File: src/rtl/sr_pkg.sv
// Shared constants and helpers for the SR flip-flop bank.
package sr_pkg;

  // Resolution of a simultaneous set and reset request.
  localparam int SR_HOLD    = 0;
  localparam int SR_SET_DOM = 1;
  localparam int SR_RST_DOM = 2;
  localparam int SR_TOGGLE  = 3;

  // Widest bank supported; popcount operates on a vector this wide.
  localparam int SR_MAX_N   = 32;

  // Number of set bits in a 32-bit vector (0..32 fits in 6 bits).
  function automatic logic [5:0] popcount(input logic [SR_MAX_N-1:0] v);
    logic [5:0] cnt;
    cnt = '0;
    for (int i = 0; i < SR_MAX_N; i++) begin
      cnt = cnt + 6'(v[i]);
    end
    return cnt;
  endfunction

endpackage

File: src/rtl/sr_ff_cell.sv
// One clocked SR storage channel: next-state resolution, registered
// edge pulses and a sticky conflict flag.
module sr_ff_cell
  import sr_pkg::*;
#(
  parameter int   MODE    = SR_HOLD,
  parameter logic RST_VAL = 1'b0
) (
  input  logic clk,
  input  logic rst,
  input  logic en,
  input  logic s,
  input  logic r,
  input  logic clr_conflict,
  output logic q,
  output logic q_rise,
  output logic q_fall,
  output logic conflict
);

  logic r_q;
  logic r_rise;
  logic r_fall;
  logic r_conflict;
  logic w_q_next;
  logic w_conflict_hit;

  assign w_conflict_hit = en & s & r;

  // Next channel state from the set/reset request and the build-time mode.
  always_comb begin
    // NOTE: default first so every path assigns w_q_next and no latch is inferred.
    w_q_next = r_q;
    if (en) begin
      case ({s, r})
        2'b10: w_q_next = 1'b1;
        2'b01: w_q_next = 1'b0;
        2'b11: begin
          if (MODE == SR_SET_DOM)      w_q_next = 1'b1;
          else if (MODE == SR_RST_DOM) w_q_next = 1'b0;
          else if (MODE == SR_TOGGLE)  w_q_next = ~r_q;
          else                         w_q_next = r_q;
        end
        default: w_q_next = r_q;
      endcase
    end
  end

  // State, edge pulses and sticky flag; reset wins over every request.
  always_ff @(posedge clk) begin
    // NOTE: non-blocking so all registers sample pre-edge values together.
    if (rst) begin
      r_q        <= RST_VAL;
      r_rise     <= 1'b0;
      r_fall     <= 1'b0;
      r_conflict <= 1'b0;
    end else begin
      r_q        <= w_q_next;
      r_rise     <= ~r_q & w_q_next;
      r_fall     <= r_q & ~w_q_next;
      // A new conflict in the same cycle as a clear keeps the flag set.
      r_conflict <= w_conflict_hit | (r_conflict & ~clr_conflict);
    end
  end

  assign q        = r_q;
  assign q_rise   = r_rise;
  assign q_fall   = r_fall;
  assign conflict = r_conflict;

endmodule

File: src/rtl/sr_ff_bank.sv
// Bank of N clocked SR channels with a shared saturating conflict counter.
module sr_ff_bank
  import sr_pkg::*;
#(
  parameter int             N       = 4,
  parameter int             MODE    = SR_HOLD,
  parameter logic [N-1:0]   RST_VAL = {N{1'b0}},
  parameter int             CNT_W   = 8
) (
  input  logic             clk,
  input  logic             rst,
  input  logic             en,
  input  logic [N-1:0]     s,
  input  logic [N-1:0]     r,
  input  logic             clr_conflict,
  output logic [N-1:0]     q,
  output logic [N-1:0]     qn,
  output logic [N-1:0]     q_rise,
  output logic [N-1:0]     q_fall,
  output logic [N-1:0]     conflict,
  output logic [CNT_W-1:0] conflict_cnt
);

  // Sum is formed 6 bits wider than the counter so a full-bank hit
  // (up to 32) added to a saturated count can never wrap before clamping.
  localparam int SUM_W = CNT_W + 6;
  localparam logic [SUM_W-1:0] CNT_MAX = {6'b0, {CNT_W{1'b1}}};

  if (MODE < SR_HOLD || MODE > SR_TOGGLE) begin : g_bad_mode
    $error("sr_ff_bank: MODE must be in 0..3");
  end
  if (N < 1 || N > SR_MAX_N) begin : g_bad_n
    $error("sr_ff_bank: N must be in 1..32");
  end

  logic [N-1:0]     w_hits;
  logic [5:0]       w_pop;
  logic [SUM_W-1:0] w_sum;
  logic [CNT_W-1:0] w_cnt_next;
  logic [CNT_W-1:0] r_cnt;

  for (genvar i = 0; i < N; i++) begin : g_cell
    sr_ff_cell #(
      .MODE    (MODE),
      .RST_VAL (RST_VAL[i])
    ) u_cell (
      .clk          (clk),
      .rst          (rst),
      .en           (en),
      .s            (s[i]),
      .r            (r[i]),
      .clr_conflict (clr_conflict),
      .q            (q[i]),
      .q_rise       (q_rise[i]),
      .q_fall       (q_fall[i]),
      .conflict     (conflict[i])
    );
  end

  assign qn = ~q;

  assign w_hits = en ? (s & r) : '0;
  assign w_pop  = popcount(SR_MAX_N'(w_hits));
  assign w_sum  = {6'b0, r_cnt} + {{CNT_W{1'b0}}, w_pop};

  // Clamp the widened sum at the counter's maximum instead of wrapping.
  always_comb begin
    w_cnt_next = w_sum[CNT_W-1:0];
    if (w_sum > CNT_MAX) begin
      w_cnt_next = {CNT_W{1'b1}};
    end
  end

  // Conflict counter; only reset clears it, clr_conflict leaves it alone.
  always_ff @(posedge clk) begin
    if (rst) begin
      r_cnt <= '0;
    end else begin
      r_cnt <= w_cnt_next;
    end
  end

  assign conflict_cnt = r_cnt;

endmodule
File: config.mk
export PLATFORM = ihp-sg13g2
export DESIGN_NAME = sr_ff_bank
export DESIGN_NICKNAME = d
export VERILOG_FILES = /design/src/rtl/sr_pkg.sv /design/src/rtl/sr_ff_cell.sv /design/src/rtl/sr_ff_bank.sv
export SDC_FILE = /design/constraint.sdc
export NUM_CORES = 1
export LEC_CHECK = 0
export BUFFER_PORTS_ARGS = -buffer_cell sg13g2_buf_2
export CORE_MARGIN = 20
export CORE_UTILIZATION = 35
export CTS_CLUSTER_SIZE = 5
export DETAILED_ROUTE_END_ITERATION = 8
export HOLD_SLACK_MARGIN = 0.03
export PLACE_DENSITY = 0.63
export SLEW_MARGIN = 10
export SYNTH_ARGS = -nofsm -noshare
export SYNTH_HDL_FRONTEND = slang
export SYNTH_HIERARCHICAL = 1
export SYNTH_SLANG_ARGS = --single-unit
File: constraint.sdc
create_clock -name clk -period 1.4 [get_ports clk]
set_input_delay 0.14 -clock clk [delete_from_list [all_inputs] [get_ports clk]]
set_output_delay 0.14 -clock clk [all_outputs]
set_load 0.005 [all_outputs]
File: ihp-sg13g2_excerpts/config.mk
# Some lines of ihp-sg13g2/config.mk
# The design's config.mk overrides what is set with ?=.
export DONT_USE_CELLS += \
sg13g2_lgcp_1 \
sg13g2_sighold \
sg13g2_slgcp_1 \
sg13g2_dfrbp_2
export IO_PLACER_V ?= Metal2
export IO_PLACER_H ?= Metal3
export CORE_MARGIN ?= 17.5
export PLACE_DENSITY ?= 0.65
export MIN_ROUTING_LAYER    ?= Metal2
export MAX_ROUTING_LAYER    ?= Metal5
File: ihp-sg13g2_excerpts/tech.lef
# Some lines of ihp-sg13g2/lef/sg13g2_tech.lef
LAYER Metal2
  TYPE ROUTING ;
  DIRECTION VERTICAL ;
  PITCH 0.48 ;
  WIDTH 0.20 ;
END Metal2
LAYER Metal3
  TYPE ROUTING ;
  DIRECTION HORIZONTAL ;
  PITCH 0.42 ;
  WIDTH 0.20 ;
END Metal3
LAYER Metal4
  TYPE ROUTING ;
  DIRECTION VERTICAL ;
  PITCH 0.48 ;
  WIDTH 0.20 ;
END Metal4
LAYER Metal5
  TYPE ROUTING ;
  DIRECTION HORIZONTAL ;
  PITCH 0.42 ;
  WIDTH 0.20 ;
END Metal5
# Some lines of ihp-sg13g2/lef/sg13g2_stdcell.lef
SITE CoreSite
  CLASS CORE ;
  SIZE 0.48 BY 3.78 ;
END CoreSite
File: ihp-sg13g2_excerpts/setRC.tcl
# Some lines of ihp-sg13g2/setRC.tcl
# Resistance in kohm and capacitance in pF, per um of wire. Final timing uses extracted values instead.
set_layer_rc -layer Metal2 -resistance 2.53519E-03 -capacitance 1.69121E-04
set_layer_rc -layer Metal3 -resistance 1.54329E-03 -capacitance 1.82832E-04
set_layer_rc -layer Metal4 -resistance 6.31424E-04 -capacitance 1.66454E-04
set_layer_rc -layer Metal5 -resistance 6.84051E-04 -capacitance 8.57431E-05
set_wire_rc -signal -resistance 2.07259E-03 -capacitance 1.73072E-04
set_wire_rc -clock -resistance 2.48603E-03 -capacitance 1.44812E-04
File: ihp-sg13g2_excerpts/cells.lib
/* An excerpt, not the whole library; the values are those that the flow read. It holds, for a
   selection of cell families, the type with the most total area after synthesis of run 1. Some
   cells of the worst setup path after layout of run 1 are included. Some of that path's arcs have
   their delay table, in full. Everything else is left out. */
/* ihp-sg13g2/lib/sg13g2_stdcell_typ_1p20V_25C.lib */
library (sg13g2_stdcell_typ_1p20V_25C) {
  delay_model : table_lookup;
  capacitive_load_unit (1,pf);
  leakage_power_unit : "1pW";
  time_unit : "1ns";
  voltage_unit : "1V";
  input_threshold_pct_fall : 50;
  input_threshold_pct_rise : 50;
  nom_temperature : 25;
  nom_voltage : 1.2;
  output_threshold_pct_fall : 50;
  output_threshold_pct_rise : 50;
  slew_lower_threshold_pct_fall : 20;
  slew_lower_threshold_pct_rise : 20;
  slew_upper_threshold_pct_fall : 80;
  slew_upper_threshold_pct_rise : 80;
  operating_conditions (sg13g2_stdcell_typ_1p20V_25C) {
    process : 1;
    temperature : 25;
    voltage : 1.2;
  }
  lu_table_template (TIMING_DELAY_7x7ds1) {
    variable_1 : input_net_transition;
    variable_2 : total_output_net_capacitance;
  }
  cell (sg13g2_a21oi_1) {
    area : 9.072;
    cell_leakage_power : 114.477;
    pin (Y) {
      direction : "output";
      function : "!((A1*A2)+B1)";
    }
    pin (A1) {
      direction : "input";
      capacitance : 0.00301392;
    }
    pin (A2) {
      direction : "input";
      capacitance : 0.00304949;
    }
    pin (B1) {
      direction : "input";
      capacitance : 0.00287829;
    }
  }
  cell (sg13g2_a21oi_2) {
    area : 14.5152;
    pin (Y) {
      direction : "output";
      function : "!((A1*A2)+B1)";
      timing () {
        related_pin : "A2";
        timing_sense : negative_unate;
        timing_type : combinational;
        cell_rise (TIMING_DELAY_7x7ds1) {
          index_1 ("0.0186, 0.0966, 0.174, 0.3294, 0.6408, 1.263, 2.5074");
          index_2 ("0.001, 0.0468, 0.078, 0.1296, 0.216, 0.36, 0.6");
          values ( \
            "0.0509954, 0.185723, 0.276053, 0.425305, 0.674506, 1.09062, 1.78287", \
            "0.0785486, 0.218856, 0.309313, 0.458601, 0.708429, 1.12431, 1.81796", \
            "0.0945351, 0.246691, 0.338073, 0.487466, 0.737381, 1.15398, 1.84574", \
            "0.115043, 0.29586, 0.39299, 0.545452, 0.796008, 1.21197, 1.90491", \
            "0.139365, 0.374467, 0.487033, 0.653668, 0.913164, 1.33236, 2.02566", \
            "0.166534, 0.485578, 0.62723, 0.82579, 1.11708, 1.55978, 2.26214", \
            "0.203125, 0.633946, 0.824522, 1.08217, 1.43557, 1.9471, 2.70491" \
          );
        }
      }
    }
    pin (A1) {
      direction : "input";
      capacitance : 0.00581304;
    }
    pin (A2) {
      direction : "input";
      capacitance : 0.00608028;
    }
    pin (B1) {
      direction : "input";
      capacitance : 0.00564011;
    }
  }
  cell (sg13g2_and4_1) {
    area : 14.5152;
    cell_leakage_power : 151.909;
    pin (X) {
      direction : "output";
      function : "(A*B*C*D)";
    }
    pin (A) {
      direction : "input";
      capacitance : 0.00236977;
    }
    pin (B) {
      direction : "input";
      capacitance : 0.00249579;
    }
    pin (C) {
      direction : "input";
      capacitance : 0.00249119;
    }
    pin (D) {
      direction : "input";
      capacitance : 0.00249915;
    }
  }
  cell (sg13g2_buf_1) {
    area : 7.2576;
    pin (X) {
      direction : "output";
      function : "A";
      timing () {
        related_pin : "A";
        timing_sense : positive_unate;
        timing_type : combinational;
        cell_rise (TIMING_DELAY_7x7ds1) {
          index_1 ("0.0186, 0.0966, 0.174, 0.3294, 0.6408, 1.263, 2.5074");
          index_2 ("0.001, 0.0234, 0.039, 0.0648, 0.108, 0.18, 0.3");
          values ( \
            "0.0497009, 0.115315, 0.158891, 0.230819, 0.350969, 0.551218, 0.884669", \
            "0.0829743, 0.149228, 0.192875, 0.26469, 0.385024, 0.585176, 0.91895", \
            "0.103788, 0.170779, 0.214343, 0.286279, 0.406452, 0.606907, 0.940268", \
            "0.132908, 0.202704, 0.246186, 0.317797, 0.437829, 0.63809, 0.971759", \
            "0.172056, 0.249008, 0.292117, 0.363637, 0.483223, 0.683356, 1.01661", \
            "0.224761, 0.315172, 0.358203, 0.429152, 0.5489, 0.747993, 1.08054", \
            "0.295565, 0.406667, 0.45348, 0.525325, 0.64542, 0.845755, 1.1786" \
          );
        }
      }
    }
    pin (A) {
      direction : "input";
      capacitance : 0.00226339;
    }
  }
  cell (sg13g2_dfrbpq_1) {
    area : 48.9888;
    cell_leakage_power : 510.516;
    pin (Q) {
      direction : "output";
      function : "IQ";
      timing () {
        related_pin : "CLK";
        timing_sense : non_unate;
        timing_type : rising_edge;
        cell_rise (TIMING_DELAY_7x7ds1) {
          index_1 ("0.0186, 0.0966, 0.174, 0.3294, 0.6408, 1.263, 2.5074");
          index_2 ("0.001, 0.0234, 0.039, 0.0648, 0.108, 0.18, 0.3");
          values ( \
            "0.156312, 0.221556, 0.264872, 0.336742, 0.456284, 0.655461, 0.98727", \
            "0.193883, 0.259702, 0.303134, 0.374646, 0.494267, 0.693571, 1.02603", \
            "0.219552, 0.28525, 0.328671, 0.400172, 0.519756, 0.718981, 1.05283", \
            "0.258003, 0.323679, 0.367198, 0.438686, 0.558207, 0.75734, 1.0894", \
            "0.313349, 0.378983, 0.422406, 0.494019, 0.613563, 0.812697, 1.14462", \
            "0.389671, 0.455303, 0.498808, 0.570266, 0.689911, 0.889149, 1.22102", \
            "0.492522, 0.55849, 0.601935, 0.673454, 0.793027, 0.992345, 1.32417" \
          );
        }
      }
    }
    pin (CLK) {
      direction : "input";
      capacitance : 0.00276968;
    }
    pin (D) {
      direction : "input";
      capacitance : 0.00141962;
    }
    pin (RESET_B) {
      direction : "input";
      capacitance : 0.00508666;
    }
    ff (IQ,IQN) {
      clear : "RESET_B'";
      clocked_on : "CLK";
      next_state : "D";
    }
  }
  cell (sg13g2_nand2_1) {
    area : 7.2576;
    cell_leakage_power : 81.2456;
    pin (Y) {
      direction : "output";
      function : "!(A*B)";
    }
    pin (A) {
      direction : "input";
      capacitance : 0.00288593;
    }
    pin (B) {
      direction : "input";
      capacitance : 0.00297812;
    }
  }
}
; Word-level counts from Yosys, hierarchy flattened
; Cells that the tools add are included.
[totals]
in_bits = 12
ff_bits = 24
out_inout_bits = 28
elab_cells = 75
[op_classes]
bitwise_logic = 35
n_eq_ne = 8
add_sub_neg = 4
mux = 10
order_cmp = 1
[ops]
columns = op, count
row1 = 1-bit bitwise AND, 20
row2 = 8-bit by 4-bit adder with 9-bit output, 1
row3 = 9-bit by 8-bit greater-than comparator with 1-bit output (second input constant), 1
row4 = 1-bit NOT, 9
row5 = 2-bit by 1-bit == test with 1-bit output (second input constant), 4
row6 = 2-bit == test (second input constant), 4
row7 = 8-bit two-way mux, 1
row8 = 1-bit case mux with 2 select lines, 4
row9 = 3-bit by 1-bit adder with 4-bit output, 1
row10 = 4-bit bitwise AND, 1
row11 = 1-bit two-way mux, 4
row12 = 4-bit two-way mux, 1
row13 = 4-bit NOT, 1
row14 = 1-bit OR, 4
row15 = 2-bit by 1-bit adder with 3-bit output, 1
row16 = 1-bit by 1-bit adder with 2-bit output, 1

; Longest topological paths before layout
; Gate-level depths: netlist of run 1.
[depth]
ltp_word = 8
depth_mapped = 7
mapped_depth_nobuf = 6

; By module
; The synthesis of run 1 kept the hierarchy.
[by_module_without_submodules]
columns = module, instances, seq_area_each_um2, area_per_inst_um2, cells_per_inst
row1 = sr_ff_cell, 4, 196.0, 312.1, 17
row2 = sr_ff_bank, 1, 391.9, 1077.7, 77

; Worst setup path after synthesis of run 1
; No wires, ideal clock.
[synth_timing]
path_type = register to register
start = reg r_cnt[0] (netlist: conflict_cnt[0])
end = reg r_cnt[0] (netlist: conflict_cnt[0])
n_path_buf = 1
required_time_ps = 1277
setup_time_ps = 123
synth_period_minus_slack_ps = 1034
stages_incl_launch_ff = 8
setup_slack_ps = 366
t_arrival_ps = 911
cell_sequence = dfrbpq_1 > inv_1 > o21ai_1 > a21oi_1 > a21oi_2 > buf_8 > nand4_1 > a21oi_1
[synth_via]
elab_chain_len = 3
[synth_lines]
columns = item, line_no
row1 = "start, declared", sr_ff_bank.sv:40  ; logic [CNT_W-1:0] r_cnt;
row2 = "start signal, assigned", sr_ff_bank.sv:79  ; r_cnt <= w_cnt_next;
row3 = 8-bit by 4-bit adder with 9-bit output (*), sr_ff_bank.sv:64  ; assign w_sum = {6'b0, r_cnt} + {{CNT_W{1'b0}}, w_pop};
row4 = 9-bit by 8-bit greater-than comparator with 1-bit output, sr_ff_bank.sv:69  ; if (w_sum > CNT_MAX) begin
row5 = 8-bit two-way mux (*), sr_ff_bank.sv:69
; Every way passes the cells marked *; elsewhere a longest branch is shown, timed or not.
; A chain may end at the register's enable or synchronous reset.

; Worst setup path in the final report of run 1
[layout_timing]
start = reg r_cnt[0] (netlist: conflict_cnt[0])
end = reg r_cnt[6] (netlist: conflict_cnt[6])
; The elaborated chain is that of the path after synthesis.

; The excerpt's cells in the synthesized netlist of run 1
[synth_cells_by_type]
columns = lib_cell, count, area_um2
row1 = dfrbpq_1, 24, 1175.7
row2 = a21oi_1, 17, 154.2
row3 = nand2_1, 14, 101.6
row4 = and4_1, 5, 72.6
row5 = a21oi_2, 1, 14.5
row6 = types not in the excerpt (20), 84, 807.3
row7 = total, 145, 2326.0

; Slew, load and delay along the final worst setup path of run 1
; Loads are pin plus wire capacitance. Wire resistance can move a delay away from a plain table lookup.
[layout_launch]
path_type = register to register
launch_clk_at_ns = 0.1935
[layout_path_arcs]
columns = lib_cell, arc, edge_in_out, wire_delay_in_ns, input_transition_ns, output_load_pF, cell_delay_ns, out_arrival_ns
row1 = dfrbpq_1, CLK->Q, rise->rise, 0.0000, 0.0447, 0.0317, 0.2573, 0.4508
row2 = inv_1, A->Y, rise->fall, 0.0003, 0.1342, 0.0138, 0.0959, 0.5470
row3 = o21ai_1, A1->Y, fall->rise, 0.0001, 0.0716, 0.0097, 0.1478, 0.6949
row4 = a21oi_1, A2->Y, rise->fall, 0.0001, 0.1401, 0.0066, 0.1106, 0.8057
row5 = a21oi_2, A2->Y, fall->rise, 0.0000, 0.0734, 0.0330, 0.1670, 0.9727
row6 = buf_1, A->X, rise->rise, 0.0004, 0.1602, 0.0166, 0.1465, 1.1196
row7 = a21oi_1, A2->Y, rise->fall, 0.0001, 0.0773, 0.0040, 0.0789, 1.1986
row8 = nor3_1, B->Y, fall->rise, 0.0000, 0.0521, 0.0030, 0.1005, 1.2991
[layout_path_end]
t_arrival_ns = 1.2991
required_time_ns = 1.4639
setup_slack_ns = 0.1648

==> results of run 1 <==
-- power groups by stage --
stage | clock, mW | combinational (mW) | sequential [mW]
after floorplan | 0 | 0.0704 | 0.979
after global placement | 0 | 0.133 | 0.980
after detailed placement | 0 | 0.137 | 0.982
after CTS | 0.289 | 0.138 | 0.969
after global routing | 0.309 | 0.155 | 0.971
final | 0.279 | 0.137 | 0.970
-- metal layers --
layer	up-vias	wire (µm)	track usage	share of wire
Metal1	641	-	-	-
Metal2	527	2580	0.119	0.56
Metal3	19	1940	0.0656	0.42
Metal4	0	86	0	0.019
Metal5	-	0	0	0
-- placed cells by master (no fill, tap or decap), types with 7 or more instances in the layout --
master,count
buf_1,7
dfrbpq_1,24
nand3_1,8
nand2b_1,7
nor2_1,7
buf_2,39
a21oi_1,17
tiehi,24
inv_1,12
o21ai_1,8
nand2_1,14
-- cell type report --
cell class / instances / area (µm²) / share of cell area
flip-flops and latches: 24 / 1180 / 0.403
multi-input cells: 103 / 1030 / 0.351
repair buffers: 46 / 405 / 0.139
tie cells: 24 / 174 / 0.0597
clock buffers: 5 / 72.6 / 0.0249
inverters: 12 / 65.3 / 0.0224
-- worst register-to-register path, stage by stage, from the launching register on --
cell,delay [ns]
dfrbpq_1,0.26
inv_1,0.10
o21ai_1,0.15
a21oi_1,0.11
a21oi_2,0.17
buf_1,0.15
a21oi_1,0.08
nor3_1,0.10
-- path summary, 6_finish.rpt --
kind	slack, ns	start	end	depth (start not counted)
min reg2reg	0.31	g_cell[1].u_cell/conflict	g_cell[1].u_cell/conflict	2
max reg2reg	0.16	conflict_cnt[0]	conflict_cnt[6]	7
max	0.16	conflict_cnt[0]	conflict_cnt[6]	7
min	0.11	rst	g_cell[2].u_cell/q	2
-- registers in the layout, summed over array words and instances (netlist names) --
register,cells
g_cell.u_cell/q,4
conflict_cnt,8
g_cell.u_cell/conflict,4
g_cell.u_cell/q_fall,4
g_cell.u_cell/q_rise,4
-- logic make-up after synthesis --
group / after synthesis / synth area share
xor gates and xnor gates: 4 / 0.0250
buffers and inverters: 13 / 0.0382
AOI/OAI and AO/OA: 29 / 0.119
DFF: 24 / 0.505
other: 5 / 0.0156
and+or+nand+nor: 69 / 0.289
muxes: 1 / 0.00780
==> summary.txt, run 1 <==
Run status
  – Status: completed

Drt
  – Initial DRT Pass Iterations: 4
  – Remaining DRCs: 0
  – Vias: 1187
  – DRT iter0 DRCs: 66
  – Routed WL per cell: 21.5 µm
  – Final ANT Viol Nets: 0
  – Vias per std cell: 5.55
  – Wirelength, routed: 4610 µm

Yosys
  – Synth warn: 7
  – Prevailing post-synth register cell: dfrbpq_1
  – Register area share after synthesis: 0.505
  – Synth top cells by count: dfrbpq_1, a21oi_1, nand2_1
  – Syn Inst Count: 145
  – Most frequent cell after synthesis: dfrbpq_1
  – Syn avg cell area: 16.0 µm²
  – Area leader, netlist: dfrbpq_1
  – Synth Register Bits: 24
  – Synth area leaders: dfrbpq_1, a21oi_1, nand2_1
  – Synth cell types: 25
  – Top cell type's share of synthesized area: 0.505
  – Post-Syn Area: 2330 µm²

Clocking
  – Cts bufs inserted: 5
  – H-Tree Depth: 2
  – Bufs on Longest Clock Path: 2
  – Hold_buf cts: 0
  – Post-cts resize count: 0
  – Post-CTS setup buffer count: 0
  – Clock Latency Late Sink: 0.19 ns
  – Sink Count: 24
  – CTS tree: done
  – Clk slew on worst S/H paths: 0.04 ns
  – Root Driver: buf_4

Power
  – PwrDens: 475 nW/µm²
  – Peak VDD IR: 7.77 mV
  – Leakage: 211 nW
  – Total power: 1.39 mW
  – Clock power share: 0.201
  – Share of power burned in registers: 0.700
  – P_sw: 237 µW
  – Sw frac: 0.171
  – Internal power: 1.15 mW
  – Comb pwr share: 0.099

Place
  – Placed Cells: 209
  – Port-buffer cells: 39
  – Routability cong.: 0.482
  – Post-Place Worst Slack: 0.0983 ns
  – DP Area: 2840 µm²
  – Final HPWL DP: 3700 µm

Floorplanning
  – # Taps: 0
  – Die width: 122 µm
  – Area of the die: 14800 µm²
  – Starting Density: 0.379
  – Core area: 6130 µm²
  – Number of cell rows: 20
  – IO Count: 40
  – Die Y: 122 µm

Worst setup path
  – Startpoint Class: flop
  – Crit-path leading delay family: compound AO/OA/AOI/OAI gates
  – Setup Crit Path Kind: flop to flop
  – Crit end category: flop
  – Crit path DAT: 1.30 ns
  – Sum of buffers and inverters on the critical path: 2
  – Crit Path Max Fanout: 8
  – Worst path required time: 1.46 ns
  – Crit-path cells: inv_1 > o21ai_1 > a21oi_1 > a21oi_2 > buf_1 > a21oi_1 > nor3_1
  – Max stage delay on crit path: 0.26 ns
  – Worst path slowest cell: dfrbpq_1
  – Worst path most repeated cell: a21oi_1

STA
  – Max-Slew Margin vs Limit: 0.914
  – Min cycle time layout: 1.24 ns
  – Final WS setup: 0.165 ns
  – Fin Setup TNS: 0 ns
  – Fmax: 810 MHz
  – Worst-margin pin slew: 0.215 ns
  – Final Hold Vio Count: 0
  – Worst Hold Margin: 0.110 ns
  – Setup violations, final: 0
  – Worst Skew: 0.00104 ns
  – RSZ-0062 raised after global routing: no
  – Max-fanout violation count: 0
  – Pins Over Slew Limit: 0
  – Fin crit share: 0.882

Finish
  – Fraction of layout cells with a size suffix above 1: 0.229
  – Final core occ: 0.476
  – Inserted Diodes: 0
  – Final instance area: 2920 µm²
  – FILL cells: 382
  – Nets: 228
  – Layout area overhead: 25.4%
  – Post-Layout Cell Count: 214

Run
  – Max_cap viols: 0

GRT
  – Global-route usage over all layers: 0.0445
  – Initial antenna violation count: 0
  – Pin count of the biggest net entering global routing: 9
  – First-pass GRT wire length: 7170 µm
  – Final global-route overflow total: 0
  – Number of global-route vias before repair: 1143

Worst hold path
  – HP Class: input pin to flop
No activity file was read; power rests on OpenSTA's default activity.
==> inputs of run 2 (changes only) <==
Clock period 1.4 ns to 1.55 ns, I/O delays scaled along.
==> run 2 against run 1 <==
Wire length is 0.74% higher. Fmax is 0.28% lower. Combinational power decreased by 9%. Core utilization is 0.12 points lower. First-iteration DRC count down 41%. Cell area fell by 0.25%. Via count shrank 3.3%. Count of clock-buffer cells in the layout is the same. Critical endpoint unchanged. Largest power group unchanged.
==> summary.txt, run 2 (same netlist as run 1, synthesis figures left out) <==
Run status
  – Status: completed

Finish
  – FILL cells: 389
  – Post-Layout Cell Count: 213
  – Layout area overhead: 25.1%
  – Max reg flops: 8
  – Footprint of the multi-input gates: 1030 µm²
  – FF/Latch Area: 1180 µm²
  – Commonest non-fill, non-tap cell in the layout: buf_2
  – Nets: 227
  – Most frequent cells in the layout: buf_2, dfrbpq_1, tiehi
  – Inserted Diodes: 0
  – Fraction of layout cells with a size suffix above 1: 0.230

Drt
  – Wirelength, routed: 4640 µm
  – Final ANT Viol Nets: 0
  – Initial DRT Pass Iterations: 4
  – Routed WL per cell: 21.8 µm
  – Vias per std cell: 5.39
  – Vias: 1148
  – DRT iter0 DRCs: 39
  – Remaining DRCs: 0

Power
  – Total power: 1.25 mW
  – P_sw: 212 µW
  – Share of power burned in registers: 0.701
  – Internal power: 1.04 mW
  – Sw frac: 0.170
  – Comb pwr share: 0.099
  – Peak VDD IR: 2.70 mV
  – Clock power share: 0.201
  – Leakage: 209 nW
  – PwrDens: 429 nW/µm²

Worst setup path
  – Worst path slowest cell: dfrbpq_1
  – Crit end category: flop
  – R2R cell count: 7
  – Worst path required time: 1.61 ns
  – Crit Path Max Fanout: 8
  – Crit. path cell count: 7
  – Crit path DAT: 1.30 ns
  – Crit-path cells: inv_1 > o21ai_1 > a21oi_1 > a21oi_2 > buf_1 > a21oi_1 > nor3_1
  – Sum of buffers and inverters on the critical path: 2
  – Worst path most repeated cell: a21oi_1
  – Startpoint Class: flop
  – Setup Crit Path Kind: flop to flop
  – Max stage delay on crit path: 0.25 ns
  – Worst R2R Setup Slack: 0.31 ns
  – Crit-path leading delay family: compound AO/OA/AOI/OAI gates

Floorplanning
  – Starting Density: 0.379
  – Core area: 6130 µm²
  – IO Count: 40
  – Die Y: 122 µm
  – Area of the die: 14800 µm²
  – Number of cell rows: 20
  – Die width: 122 µm
  – # Taps: 0

Run
  – Max_cap viols: 0

STA
  – Worst-margin pin slew: 0.279 ns
  – Fin Setup TNS: 0 ns
  – Fin crit share: 0.799
  – Max-fanout violation count: 0
  – Fmax: 807 MHz
  – Setup violations, final: 0
  – Worst Skew: 0.00339 ns
  – RSZ-0062 raised after global routing: no
  – Final WS setup: 0.311 ns
  – Min cycle time layout: 1.24 ns
  – Pins Over Slew Limit: 0
  – Final Hold Vio Count: 0
  – Max-Slew Margin vs Limit: 0.889

GRT
  – First-pass GRT wire length: 7110 µm
  – Pin count of the biggest net entering global routing: 9
  – Global-route usage over all layers: 0.0445
  – Final global-route overflow total: 0
  – Number of global-route vias before repair: 1135
  – Initial antenna violation count: 0

Clocking
  – Clock Latency Late Sink: 0.19 ns
  – Bufs on Longest Clock Path: 2
  – Hold_buf cts: 0
  – Post-CTS setup buffer count: 0
  – H-Tree Depth: 2
  – Post-cts resize count: 0
  – Root Driver: buf_4
  – Cts bufs inserted: 5
  – CTS tree: done
  – Sink Count: 24
  – Clk slew on worst S/H paths: 0.05 ns

Place
  – Placed Cells: 208
  – Post-Place Worst Slack: 0.178 ns
  – Final HPWL DP: 3710 µm
  – Routability cong.: 0.481
  – Port-buffer cells: 39

Worst hold path
  – HP Class: input pin to flop
  – Hold depth: 2
-- run 2: changes by cell type in the layout (fill, tap and decap cells not counted) --
| cell | previous run | this run |
|---|---|---|
| buf_1 | 7 | 6 |
-- run 2: final timing paths --
kind | start | endpoint
worst max-delay path | conflict_cnt[0] | conflict_cnt[6]
worst min-delay path | rst | g_cell[0].u_cell/q
worst max register to register | conflict_cnt[0] | conflict_cnt[6]
worst min register to register | g_cell[3].u_cell/conflict | g_cell[3].u_cell/conflict
-- run 2: cell type report --
cell class / instances / area share
Clock buffer: 5 / 0.0249
Timing Repair Buffer: 45 / 0.137
Tie cell: 24 / 0.0599
Inverter: 12 / 0.0224
Sequential cell: 24 / 0.404
Multi-Input combinational cell: 103 / 0.352
-- run 2: routing by layer --
metal   track usage  routed length [µm]  part of all wire
Metal2        0.121                2610              0.56
Metal3       0.0641                1940              0.42
Metal4            0                  95             0.020
Metal5            0                   0                 0
-- run 2: through the flow --
step / hold slack (ns) / util / area, µm²
6_report: 0.128 / 0.475 / 2910
5_1_grt: 0.131 / 0.475 / 2910
4_1_cts: 0.128 / 0.475 / 2910
3_5_place_dp: 0.293 / 0.463 / 2840
3_3_place_gp: 0.290 / 0.463 / 2840
2_1_floorplan: 0.208 / - / 2460
-- run 2: power groups by stage --
stage                     Clock (mW)  Sequential, mW  Combinational, mW
after floorplan                    0           0.885             0.0636
after global placement             0           0.885              0.119
after detailed placement           0           0.887              0.124
after CTS                      0.261           0.875              0.125
after global routing           0.282           0.877              0.139
final                          0.251           0.875              0.124
==> inputs of run 3 (changes only) <==
Settings changed: PLACE_DENSITY 0.63 to 0.66.
Clock period 1.55 ns to 1.1 ns, I/O delays scaled along.
==> run 3 against run 2 <==
Non-clock buffer count is 25 higher. Global-route usage up 0.33 points. Highest routed layer unchanged. Count of clock-buffer cells in the layout stayed put. Clock power increased by 40%. Sequential power up 41%. First-iteration DRC count is 51% higher. Critical path depth shrank 1. Sequential share of layout area decreased by 2.6 points. Sequential cell count unchanged. Cell area grew 7.0%. Worst hold slack got worse by 0.040 ns. Core utilization up 3.3 points.
==> summary.txt, run 3 (same netlist as run 1, synthesis figures left out) <==
GRT
  – First-pass GRT wire length: 7840 µm
  – Pin count of the biggest net entering global routing: 9
  – Global-route usage over all layers: 0.0479
  – Final global-route overflow total: 0
  – Initial antenna violation count: 0
  – Number of global-route vias before repair: 1319

Floorplanning
  – IO Count: 40
  – Die Y: 122 µm
  – Core area: 6130 µm²
  – # Taps: 0
  – Number of cell rows: 20
  – Die width: 122 µm
  – Area of the die: 14800 µm²
  – Starting Density: 0.379

Run
  – Max_cap viols: 0

Worst setup path
  – Startpoint Class: flop
  – Crit path DAT: 1.12 ns
  – Worst setup path start: conflict_cnt[0]
  – Crit end category: flop
  – Max stage delay on crit path: 0.22 ns
  – Worst path most repeated cell: a21oi_1
  – Crit Path Max Fanout: 5
  – Crit-path cells: buf_1 > o21ai_1 > a21oi_1 > nor4_1 > xnor2_1 > a21oi_1
  – Worst path slowest cell: nor4_1
  – R2r startpoint: conflict_cnt[0]
  – Setup Crit Path Kind: flop to flop
  – Worst path required time: 1.17 ns

Clocking
  – Cts bufs inserted: 5
  – Post-CTS setup buffer count: 0
  – Bufs on Longest Clock Path: 2
  – Clock Latency Late Sink: 0.19 ns
  – Clk slew on worst S/H paths: 0.05 ns
  – CTS tree: done
  – Sink Count: 24
  – Root Driver: buf_4
  – H-Tree Depth: 2

Finish
  – Layout area overhead: 33.9%
  – Most frequent cells in the layout: buf_2, buf_1, tiehi
  – Inserted Diodes: 0
  – Commonest non-fill, non-tap cell in the layout: buf_2
  – Fraction of layout cells with a size suffix above 1: 0.227
  – Max reg flops: 8
  – FF/Latch Area: 1180 µm²
  – Nets: 252
  – FILL cells: 389
  – Footprint of the multi-input gates: 1030 µm²
  – Final instance area: 3120 µm²

Drt
  – Wirelength, routed: 4760 µm
  – Vias per std cell: 5.21
  – Metal3 Routed Length: 2110 µm
  – Routed WL per cell: 20.0 µm
  – DRT iter0 DRCs: 59
  – Metal4 wire len: 40 µm
  – WL Metal2: 2610 µm
  – Initial DRT Pass Iterations: 4
  – Top sig layer: Metal4
  – Final ANT Viol Nets: 0
  – Vias: 1240
  – Remaining DRCs: 0

STA
  – Final WS setup: 0.0531 ns
  – Min cycle time layout: 1.05 ns
  – Max-fanout violation count: 0
  – Setup violations, final: 0
  – Worst Hold Margin: 0.0877 ns
  – Fmax: 955 MHz
  – Max-Slew Margin vs Limit: 0.917
  – Worst-margin pin slew: 0.207 ns
  – Pins Over Slew Limit: 0
  – Final Hold Vio Count: 0
  – RSZ-0062 raised after global routing: no
  – Fin Setup TNS: 0 ns
  – Worst Skew: 0.00410 ns
  – Fin crit share: 0.952

Place
  – Final HPWL DP: 3890 µm
  – Port-buffer cells: 39
  – Routability cong.: 0.498
  – DP Area: 3040 µm²
  – Post-Place Worst Slack: -0.0551 ns

Worst hold path
  – Hold_sp: rst
  – HP Class: input pin to flop

Power
  – Total power: 1.78 mW
  – Leakage: 196 nW
  – PwrDens: 572 nW/µm²
  – Peak VDD IR: 7.25 mV

Run status
  – Status: completed
run 3: cell types whose count changed in the layout (fill, tap and decap cells not counted), sizes merged:
cell / delta
buf: +25
run 3: layer usage:
layer / up-vias / global-route usage
Metal3: 12 / 0.0762
Metal4: 0 / 0
Metal2: 540 / 0.121
Metal1: 688 / -
Metal5: - / 0
run 3: final timing paths:
kind	to	slack, ns	cells after the start
worst max-delay path	conflict_cnt[1]	0.05	6
worst min-delay path	g_cell[3].u_cell/q	0.09	2
worst max register to register	conflict_cnt[1]	0.05	6
worst min register to register	g_cell[1].u_cell/conflict	0.30	2
run 3: where the power goes:
group / total, mW / internal, mW / switching (mW)
Sequential: 1.23 / 1.22 / 0.0180
Combinational: 0.197 / 0.0937 / 0.103
Clock: 0.352 / 0.168 / 0.185
Total: 1.78 / 1.48 / 0.306
run 3: layout make-up:
cell class              count  area share
flip-flops and latches     24       0.378
repair buffers             70       0.193
inverters                  12      0.0210
tie cells                  24      0.0559
multi-input cells         103       0.329
clock buffers               5      0.0233
run 3: through the flow:
step,util,std cells
2_1_floorplan,-,164
3_3_place_gp,0.496,233
3_5_place_dp,0.496,233
4_1_cts,0.508,238
5_1_grt,0.508,238
6_report,0.508,238
run 3: critical path: cells and delay by family, from the launching register on:
family	cells	cell delay, ns
xor+xnor	1	0.14
buf+inv	1	0.09
simple gates	1	0.22
compound gates	3	0.27
flops	1	0.21
run 3: timing repair:
item	in CTS	in global routing
hold buffers	0	0
setup endpoints to repair	0	8
gates resized for setup	0	1
